File: config.mk
export PLATFORM = ihp-sg13g2
export DESIGN_NAME = seq_pattern_gen
export DESIGN_NICKNAME = d
export VERILOG_FILES = /design/src/rtl/seq_pattern_gen.sv
export SDC_FILE = /design/constraint.sdc
export NUM_CORES = 1
export LEC_CHECK = 0
export ABC_AREA = 1
export BUFFER_PORTS_ARGS = -buffer_cell sg13g2_buf_4
export CORE_MARGIN = 20
export CORE_UTILIZATION = 58
export DETAILED_ROUTE_END_ITERATION = 10
export MAX_ROUTING_LAYER = Metal4
export PLACE_DENSITY = 0.91
export SLEW_MARGIN = 20
export SYNTH_ARGS = -nofsm -noshare
export SYNTH_HDL_FRONTEND = slang
export SYNTH_SLANG_ARGS = --single-unit
File: constraint.sdc
create_clock -name clk -period 1.8 [get_ports clk]
set_input_delay 0.45 -clock clk [delete_from_list [all_inputs] [get_ports clk]]
set_output_delay 0.45 -clock clk [all_outputs]
set_load 0.02 [all_outputs]
File: src/rtl/seq_pattern_gen.sv
// Serial pattern transmitter: one-entry holding buffer feeding an MSB-first
// shifter that repeats each pattern reps+1 times and pulses done at job end.
module seq_pattern_gen #(
    parameter int WIDTH = 8,
    parameter int CW    = 4
) (
    input  logic             clk,
    input  logic             rst,
    input  logic             load_i,
    input  logic [WIDTH-1:0] din_i,
    input  logic [CW-1:0]    nbits_i,
    input  logic [CW-1:0]    reps_i,
    output logic             ready_o,
    output logic             x_o,
    output logic             xvalid_o,
    output logic             done_o
);

    typedef enum logic {
        IDLE  = 1'b0,
        SHIFT = 1'b1
    } state_e;

    state_e           state_q;
    logic             hold_full_q;
    logic [WIDTH-1:0] hold_pat_q;
    logic [CW-1:0]    hold_nb_q;
    logic [CW-1:0]    hold_reps_q;
    logic [WIDTH-1:0] pat_q;
    logic [WIDTH-1:0] sh_q;
    logic [CW-1:0]    nb_q;
    logic [CW-1:0]    cnt_q;
    logic [CW-1:0]    rep_q;
    logic             done_q;

    logic [CW-1:0]    nb_eff;
    logic [WIDTH-1:0] din_aligned;
    logic             accept;
    logic             last_bit;
    logic             take;

    always_comb begin
        nb_eff = nbits_i;
        if (nbits_i == '0 || nbits_i > CW'(WIDTH)) nb_eff = CW'(WIDTH);
    end

    // Patterns are stored left-aligned so the shifter always emits bit WIDTH-1.
    assign din_aligned = din_i << (CW'(WIDTH) - nb_eff);
    assign accept      = load_i && !hold_full_q;
    assign last_bit    = (cnt_q == '0) && (rep_q == '0);
    assign take        = hold_full_q && (state_q == IDLE || last_bit);

    always_ff @(posedge clk or posedge rst) begin
        if (rst) begin
            state_q     <= IDLE;
            hold_full_q <= 1'b0;
            hold_pat_q  <= '0;
            hold_nb_q   <= '0;
            hold_reps_q <= '0;
            pat_q       <= '0;
            sh_q        <= '0;
            nb_q        <= '0;
            cnt_q       <= '0;
            rep_q       <= '0;
            done_q      <= 1'b0;
        end else begin
            done_q <= 1'b0;
            if (accept) begin
                hold_full_q <= 1'b1;
                hold_pat_q  <= din_aligned;
                hold_nb_q   <= nb_eff;
                hold_reps_q <= reps_i;
            end
            if (state_q == SHIFT && last_bit) done_q <= 1'b1;
            if (take) begin
                hold_full_q <= 1'b0;
                pat_q       <= hold_pat_q;
                sh_q        <= hold_pat_q;
                nb_q        <= hold_nb_q;
                cnt_q       <= hold_nb_q - CW'(1);
                rep_q       <= hold_reps_q;
                state_q     <= SHIFT;
            end else if (state_q == SHIFT) begin
                if (cnt_q != '0) begin
                    sh_q  <= sh_q << 1;
                    cnt_q <= cnt_q - CW'(1);
                end else if (rep_q != '0) begin
                    rep_q <= rep_q - CW'(1);
                    sh_q  <= pat_q;
                    cnt_q <= nb_q - CW'(1);
                end else begin
                    state_q <= IDLE;
                    sh_q    <= '0;
                end
            end
        end
    end

    assign ready_o  = !hold_full_q;
    assign xvalid_o = (state_q == SHIFT);
    assign x_o      = xvalid_o & sh_q[WIDTH-1];
    assign done_o   = done_q;

endmodule

==> results of run 1 <==
## metal layers
layer   routed length [um]  up-vias
Metal2                3753      850
Metal1                   -     1035
Metal5                   0        -
Metal4                 136        0
Metal3                2975       32
## state kept, by name, indices dropped and copies added, names as in the netlist
register     flops
hold_pat_q       8
pat_q            8
sh_q             8
cnt_q            4
hold_nb_q        4
hold_reps_q      4
nb_q             4
rep_q            4
done_o           1
hold_full_q      1
xvalid_o         1
## cell type report
cell class                      count  area share, %
Inverter                           48          5.478
Clock inverter                      1         0.1126
Timing Repair Buffer               43          9.906
Sequential cell                    47          47.62
Clock buffer                        9          2.702
Multi-Input combinational cell    173          34.18
## logic make-up (layout without fill, tap and decap cells)
| logic type | count (synthesis) | in the layout | share of synthesized area, % |
|---|---|---|---|
| xor gates and xnor gates | 3 | 3 | 1.017 |
| buffers and inverters | 55 | 101 | 7.667 |
| AOI/OAI and AO/OA | 82 | 82 | 18.97 |
| DFF | 47 | 47 | 53.75 |
| muxes | 6 | 6 | 2.542 |
| and+or+nand+nor | 82 | 82 | 16.05 |
## worst max-delay path: stages
cell	delay (ps)
buf_4	70
inv_1	40
nor2_1	110
buf_1	170
buf_1	150
nand2_1	70
o21ai_1	60
nor2b_1	140
a21oi_1	60
o21ai_1	140
o21ai_1	100
## layout by cell type (no fill, tap or decap)
| cell | count |
|---|---|
| inv_1 | 47 |
| dfrbpq_1 | 47 |
| o21ai_1 | 32 |
| buf_4 | 32 |
| nand2_1 | 29 |
| a21oi_1 | 26 |
| nor2_1 | 21 |
| buf_1 | 20 |
| a22oi_1 | 13 |
| nand2_2 | 9 |
| a21o_1 | 8 |
| nand3_1 | 8 |
| nor2_2 | 7 |
| mux2_1 | 6 |
| nand2b_1 | 3 |
| inv_2 | 2 |
| nor3_1 | 2 |
| a21oi_2 | 2 |
| xor2_1 | 2 |
| nor2b_2 | 1 |
| nor4_1 | 1 |
| nor2b_1 | 1 |
| xnor2_1 | 1 |
| a221oi_1 | 1 |
## worst paths after layout
kind,start,endpoint,slack [ps]
max,nbits_i[0],hold_pat_q[7],350
min,hold_reps_q[3],rep_q[3],290
max reg2reg,rep_q[1],sh_q[2],380
min reg2reg,hold_reps_q[3],rep_q[3],290
max in group asynchronous,rst,hold_pat_q[2],810
min in group asynchronous,rst,nb_q[0],570
## power breakdown
part,switching (mW),internal (mW),total [mW]
Sequential,0.155,2.02,2.17
Combinational,0.401,0.336,0.737
Clock,0.207,0.185,0.393
## stage by stage
stage | power, mW | instance area [um^2]
after global placement | 2.867 | 4699
final | 3.302 | 4835
after floorplan | 2.698 | 4284
after CTS | 3.306 | 4835
after global routing | 3.469 | 4835
after detailed placement | 2.918 | 4699
==> impl_metrics.tcl, run 1 <==
set metrics [dict create \
    status "finished, final reports clean" \
    ys_types 25 \
    rsz0062_at_grt "no" \
    synth_ff_type "dfrbpq_1" \
    grt_pass1_vias 1978 \
    synth-seq-cells 47 \
    setup_viol 0 \
    dpl.hpwl_um 5521 \
    postCtsSetupBuffers 0 \
    worstSetupEndpointType "flip-flop" \
    syn_to_final_growth_pct 12.88 \
    port_buffers 22 \
    cap_violations 0 \
    synth_area_leader_cell "dfrbpq_1" \
    grt_max_degree 9 \
    cts-resized-gates 0 \
    clock.fmax_ghz 0.6920 \
    start_util_pct 60.29 \
    vias 1917 \
    busiest_layer "Metal2" \
    io_pins 23 \
    routed_via_density 5.972 \
    grt.total_usage_pct 8.895 \
    power_leakage_nw 163.1 \
    tap_cells 0 \
    worst-setup-path-type "input pin to flip-flop" \
    critPathRequiredTime_ps 1900 \
    postCtsHoldBufs 0 \
    finalHoldViolations 0 \
    slew_viol_final 0 \
    drc 0 \
    drv_fanout 0 \
    multiInputGateArea_mm2 0.001653 \
    slew_headroom_pct 91.50 \
    rows 22 \
    antenna_found_initial 0 \
    pre_cts_ws_ps 152.3 \
    dp.cells 311 \
    cts_root_buf "buf_4" \
    synth_area_per_cell_um2 15.58 \
    tightestPinTransition_ps 213.1 \
    metal3_usage_pct 9.959 \
    nets 341 \
    syn_area_mm2 0.004284 \
    cp_data_arrival_time_ps 1550 \
    grtUsagemetal2_pct 16.38 \
    synthTopCellsByCount "dfrbpq_1 (47), inv_1 (46), o21ai_1 (32)" \
    n_fill_cell 382 \
    timing.critical_path.from_type "input pin" \
    wl_um 6865 \
    min_period_ps 1445 \
    whs_ps 292.9 \
    core_area_mm2 0.007105 \
    peakVddDrop_v 0.006597 \
    r2r_cells 10 \
    power.density_mw_per_mm2 682.9 \
    finClkSkew_ps 3.847 \
    place_congestion 0.6456 \
    cts_tree "built" \
    holdPathStages 2 \
    setup_tns_ps 0 \
    dieArea_mm2 0.01586 \
    fin_cells 321 \
    synth.most_common_cell "dfrbpq_1" \
    synth_area_leaders "dfrbpq_1 (54%), o21ai_1 (6.8%), inv_1 (5.8%)" \
    drive_above_1_share_pct 16.51 \
    die_w_um 125.9 \
    grt_pass1_wl_um 11570 \
    die_h_um 125.9 \
    netlist_instances 275 \
    clock_latency_ps 220 \
    grt-ovfl-total 0 \
    wl_per_cell_um 21.39 \
    drtIter0Drc 76 \
    cts_buffer_depth 2 \
    synth_nets 294 \
    crit_path_max_fanout 7 \
    path_clk_slew_ps 50 \
    fin_crit_sh_pct 80.28 \
    yosysSeqAreaShare_pct 53.75 \
    fin_util_pct 68.05 \
    synth_top_area_share_pct 53.75 \
    htree_levels 3 \
    setup_slack_ps 354.9 \
    antenna_left 0 \
    synth_warnings 1 \
    antenna_cells 0 \
    cts-buffers-inserted 9 \
    clock-sinks 47 \
    drtPass1Iterations 4 \
    regArea_mm2 0.002302 \
    metal4_usage_pct 0 \
    min_path_type "flip-flop to flip-flop" \
]
Note: power is estimated with default switching activity, not from simulation.
==> run 2: changes to the inputs <==
==> constraint.sdc (replaced) <==
create_clock -name clk -period 1.4 [get_ports clk]
set_input_delay 0.35 -clock clk [delete_from_list [all_inputs] [get_ports clk]]
set_output_delay 0.35 -clock clk [all_outputs]
set_load 0.02 [all_outputs]
==> impl_metrics.tcl, run 2 (same netlist as run 1, synthesis figures left out) <==
set metrics [dict create \
    status "finished, final reports clean" \
    p_seq_share_pct 65.1 \
    drc 0 \
    dpl.hpwl_um 5713 \
    power.density_mw_per_mm2 876.8 \
    htree_levels 3 \
    place_congestion 0.6276 \
    setup_tns_ps 0 \
    min_period_ps 1293 \
    antenna_found_initial 0 \
    path_clk_slew_ps 40 \
    antenna_left 0 \
    timing.critical_path.from_type "flip-flop" \
    metal3_usage_pct 9.869 \
    worst-setup-path-type "flip-flop to flip-flop" \
    worstSetupEndpointType "flip-flop" \
    critPathRequiredTime_ps 1510 \
    grtUsagemetal2_pct 17.99 \
    dp.cells 313 \
    setup_slack_ps 107.0 \
    tightestPinTransition_ps 267.6 \
    port_buffers 22 \
    cp_data_arrival_time_ps 1400 \
    n_fill_cell 323 \
    rsz0062_at_grt "no" \
    clock-sinks 47 \
    dieArea_mm2 0.01586 \
    regArea_mm2 0.002302 \
    cts_root_buf "buf_4" \
    multiInputGateArea_mm2 0.001657 \
    nets 346 \
    crit_chain "nor2_2, nand2_2, nor2b_2, nand2_2, nand2_2, nand2_2, buf_2, a21oi_2, nand2_1, nand2_1, nand3_1, nand2_1" \
    postCtsHoldBufs 0 \
    drtIter0Drc 164 \
    rows 22 \
    crit_top_cell "nand2_2" \
    antenna_cells 0 \
    internal_power_mw 3.274 \
    die_h_um 125.9 \
    tap_cells 0 \
    grt_pass1_wl_um 11970 \
    finalHoldViolations 0 \
    metal4_usage_pct 0.2395 \
    wl_per_cell_um 22.86 \
    fin_cells 326 \
    fin_util_pct 68.97 \
    cts-buffers-inserted 9 \
    grt.total_usage_pct 9.417 \
    power_leakage_nw 170.5 \
    vias 2046 \
    syn_to_final_growth_pct 14.40 \
    start_util_pct 60.29 \
    core_area_mm2 0.007105 \
    route.metal4.wl_um 532 \
    route.metal3.wl_um 3118 \
    clock_latency_ps 230 \
    grt_pass1_vias 2009 \
    crit_path_max_fanout 6 \
    comb_power_share_pct 22.9 \
    p_sw_share_pct 23.80 \
    cap_violations 0 \
    cts_tree "built" \
    top_regs "hold_pat_q x8, pat_q x8, sh_q x8" \
    fin_crit_sh_pct 92.35 \
    drv_fanout 0 \
    io_pins 23 \
    drive_above_1_share_pct 18.40 \
    final_cell_mix "inv_1 (47), dfrbpq_1 (47), o21ai_1 (32), buf_4 (32), nand2_1 (29)" \
    slowest_delay_ps 200 \
    slew_headroom_pct 89.33 \
    busiest_layer "Metal2" \
    pre_cts_ws_ps -16.67 \
    drtPass1Iterations 4 \
    cp_slowest_cell "dfrbpq_1" \
    clock.fmax_ghz 0.7734 \
    grt_max_degree 9 \
    setup_viol 0 \
    min_path_type "flip-flop to flip-flop" \
    peakVddDrop_v 0.005811 \
    die_w_um 125.9 \
    routed_via_density 6.276 \
    finClkSkew_ps 6.768 \
    wl_metal2_um 3802 \
    slew_viol_final 0 \
    cts_buffer_depth 2 \
    grt-ovfl-total 0 \
    wl_um 7453 \
    power.switching_mw 1.023 \
    power.clock.fraction_pct 12.0 \
]
## run 2: cell types whose count changed in the layout (fill, tap and decap cells not counted), sizes merged
cell	change
buf	+5
## run 2: timing repair
item                                    in CTS  in global routing
endpoints found under the setup margin       0                  6
setup buffers                                0                  3
endpoints found under the hold margin        0                  0
resized for setup                            0                  4
## run 2: cell type report
type | instances | share of cell area [%]
Clock inverter | 1 | 0.1111
Clock buffer | 9 | 2.666
Inverter | 48 | 5.405
Timing Repair Buffer | 48 | 11.03
Multi-Input combinational cell | 173 | 33.80
Sequential cell | 47 | 46.98
## run 2: stage by stage
| stage | total power, mW | instance area [um^2] | hold slack [ps] |
|---|---|---|---|
| 6_report | 4.297 | 4901 | 289.8 |
| 5_1_grt | 4.497 | 4901 | 293.4 |
| 4_1_cts | 4.277 | 4870 | 296.1 |
| 3_5_place_dp | 3.767 | 4734 | 283.3 |
| 3_3_place_gp | 3.695 | 4734 | 280.2 |
| 2_1_floorplan | 3.469 | 4284 | 267.2 |
## run 2: path summary, 6_finish.rpt
path / startpoint / to / slack [ps] / cells after the start
min in group asynchronous: rst / nb_q[3] / 460 / 2
worst min register to register: sh_q[7] / sh_q[7] / 290 / 2
worst max-delay path: rep_q[0] / cnt_q[3] / 110 / 12
worst max register to register: rep_q[0] / cnt_q[3] / 110 / 12
max in group asynchronous: rst / rep_q[0] / 620 / 4
worst min-delay path: sh_q[7] / sh_q[7] / 290 / 2
## run 2: worst max-delay path: cells and delay by family (launching register included)
kind | cells | cell delay, ps
buffers and inverters | 1 | 130
DFF | 1 | 200
AOI/OAI and AO/OA | 1 | 100
and+or+nand+nor | 10 | 740
## run 2: power groups by stage
| stage | Clock, mW | Sequential [mW] | Combinational (mW) |
|---|---|---|---|
| 4_1_cts | 0.517 | 2.80 | 0.963 |
| 2_1_floorplan | 0 | 2.75 | 0.722 |
| 6_report | 0.515 | 2.80 | 0.985 |
| 3_3_place_gp | 0 | 2.80 | 0.898 |
| 5_1_grt | 0.562 | 2.83 | 1.10 |
| 3_5_place_dp | 0 | 2.82 | 0.948 |
## run 2: routing by layer
layer | part of all wire, % | vias up
Metal5 | 0 | -
Metal4 | 7.1 | 0
Metal3 | 42 | 91
Metal2 | 51 | 915
Metal1 | - | 1040
==> run 3: changes to the inputs <==
==> constraint.sdc (replaced) <==
create_clock -name clk -period 1.4 [get_ports clk]
set_input_delay 0.28 -clock clk [delete_from_list [all_inputs] [get_ports clk]]
set_output_delay 0.28 -clock clk [all_outputs]
set_load 0.02 [all_outputs]
==> impl_metrics.tcl, run 3 (same netlist as run 1, synthesis figures left out) <==
set metrics [dict create \
    worst-setup-path-type "flip-flop to flip-flop" \
    fin_util_pct 68.67 \
    placed_cell_area_mm2 0.004743 \
    setup_viol 0 \
    wl_um 7206 \
    io_pins 23 \
    status "finished, final reports clean" \
    peakVddDrop_v 0.009211 \
    antenna_found_initial 0 \
    port_buffers 22 \
    start_util_pct 60.29 \
    crit_path_max_fanout 6 \
    finClkSkew_ps 7.762 \
    route.metal4.wl_um 483 \
    fin_crit_sh_pct 92.81 \
    dpl.hpwl_um 5628 \
    wl_per_cell_um 22.24 \
    drtIter0Drc 143 \
    finalInstanceArea_mm2 0.004879 \
    antenna_left 0 \
    die_h_um 125.9 \
    cts_root_buf "buf_4" \
    drtPass1Iterations 4 \
    antenna_cells 0 \
    die_w_um 125.9 \
    critPathTopFamily "simple AND/OR/NAND/NOR gates" \
    postCtsHoldBufs 0 \
    comb_power_share_pct 22.4 \
    power_leakage_nw 171.3 \
    grt_pass1_vias 1946 \
    clock_latency_ps 230 \
    tap_cells 0 \
    rows 22 \
    power.switching_uw 999.3 \
    min_period_ps 1299 \
    cp_slowest_cell "dfrbpq_1" \
    crit_top_cell "nand2_2" \
    syn_to_final_growth_pct 13.89 \
    grt_pass1_wl_um 11620 \
    crit_chain "nor2_1, nand2_2, inv_2, nand2_2, nand2_2, nand2_2, buf_1, nor2_2, inv_1, nand2_2, nand3_1, nand3_1, nand2_1" \
    postCtsSetupBuffers 0 \
    drv_fanout 0 \
    dieArea_mm2 0.01586 \
    tightestPinTransition_ps 271.2 \
    slowest_delay_ps 210 \
    internal_power_mw 3.270 \
    vias 2071 \
    p_seq_share_pct 65.5 \
    rsz0062_at_grt "no" \
    path_buf_inv 3 \
    whs_ps 242.1 \
    power.clock.fraction_pct 12.1 \
    routed_via_density 6.392 \
    grt.total_usage_pct 8.985 \
    setup_tns_ps 0 \
    power.density_mw_per_mm2 875.1 \
    htree_levels 3 \
    min_path_type "input pin to flip-flop" \
    dr.max_layer_used "Metal4" \
    drc 0 \
    clock-sinks 47 \
    timing.critical_path.from_type "flip-flop" \
    worstSetupEndpointType "flip-flop" \
    cp_data_arrival_time_ps 1420 \
    slew_viol_final 0 \
    critPathRequiredTime_ps 1520 \
    slew_headroom_pct 89.18 \
    route.metal3.wl_um 3112 \
    p_sw_share_pct 23.40 \
    core_area_mm2 0.007105 \
    top_regs "hold_pat_q x8, pat_q x8, sh_q x8" \
    final_cell_mix "inv_1 (47), dfrbpq_1 (47), o21ai_1 (32), buf_4 (32), nand2_1 (29)" \
    wl_metal2_um 3610 \
    cts-buffers-inserted 9 \
    path_clk_slew_ps 50 \
    cts_tree "built" \
    finalHoldViolations 0 \
    grt-ovfl-total 0 \
    nets 344 \
    drive_above_1_share_pct 17.59 \
    place_congestion 0.6434 \
    cap_violations 0 \
    clock.fmax_ghz 0.7697 \
    grt_max_degree 9 \
    cts-resized-gates 0 \
    cts_buffer_depth 2 \
]
run 3: stage by stage:
stage          total power, mW  instances  setup WS (ps)
6_report                 4.269        324          100.7
5_1_grt                  4.460        324          5.200
4_1_cts                  4.274        324          114.3
3_5_place_dp             3.761        314          60.40
3_3_place_gp             3.701        314          93.75
2_1_floorplan            3.469        275          91.00
run 3: power groups by stage:
| stage | combinational (mW) | sequential (mW) | clock, mW |
|---|---|---|---|
| floorplan | 0.722 | 2.75 | 0 |
| global placement | 0.902 | 2.80 | 0 |
| detailed placement | 0.940 | 2.82 | 0 |
| CTS | 0.953 | 2.80 | 0.525 |
| global route | 1.05 | 2.83 | 0.572 |
| finish | 0.957 | 2.79 | 0.518 |
run 3: layout make-up:
cell class	count	area [um^2]
clock buffers	9	130.6
multi-input cells	173	1653
repair buffers	46	522.5
flip-flops and latches	47	2302
clock inverters	1	5.443
fillers	332	2226
inverters	48	264.9
run 3: worst paths after layout:
kind | startpoint | end | slack [ps] | depth (start not counted)
max | cnt_q[3] | cnt_q[3] | 100 | 13
min | reps_i[1] | hold_reps_q[1] | 240 | 2
max reg2reg | cnt_q[3] | cnt_q[3] | 100 | 13
min reg2reg | sh_q[7] | sh_q[7] | 300 | 2
max in group asynchronous | rst | rep_q[0] | 660 | 4
min in group asynchronous | rst | nb_q[3] | 450 | 2
run 3: layer usage:
| layer | global-route usage, % | vias up |
|---|---|---|
| Metal1 | - | 1040 |
| Metal3 | 9.486 | 81 |
| Metal2 | 17.31 | 950 |
| Metal4 | 0 | 0 |
| Metal5 | - | - |
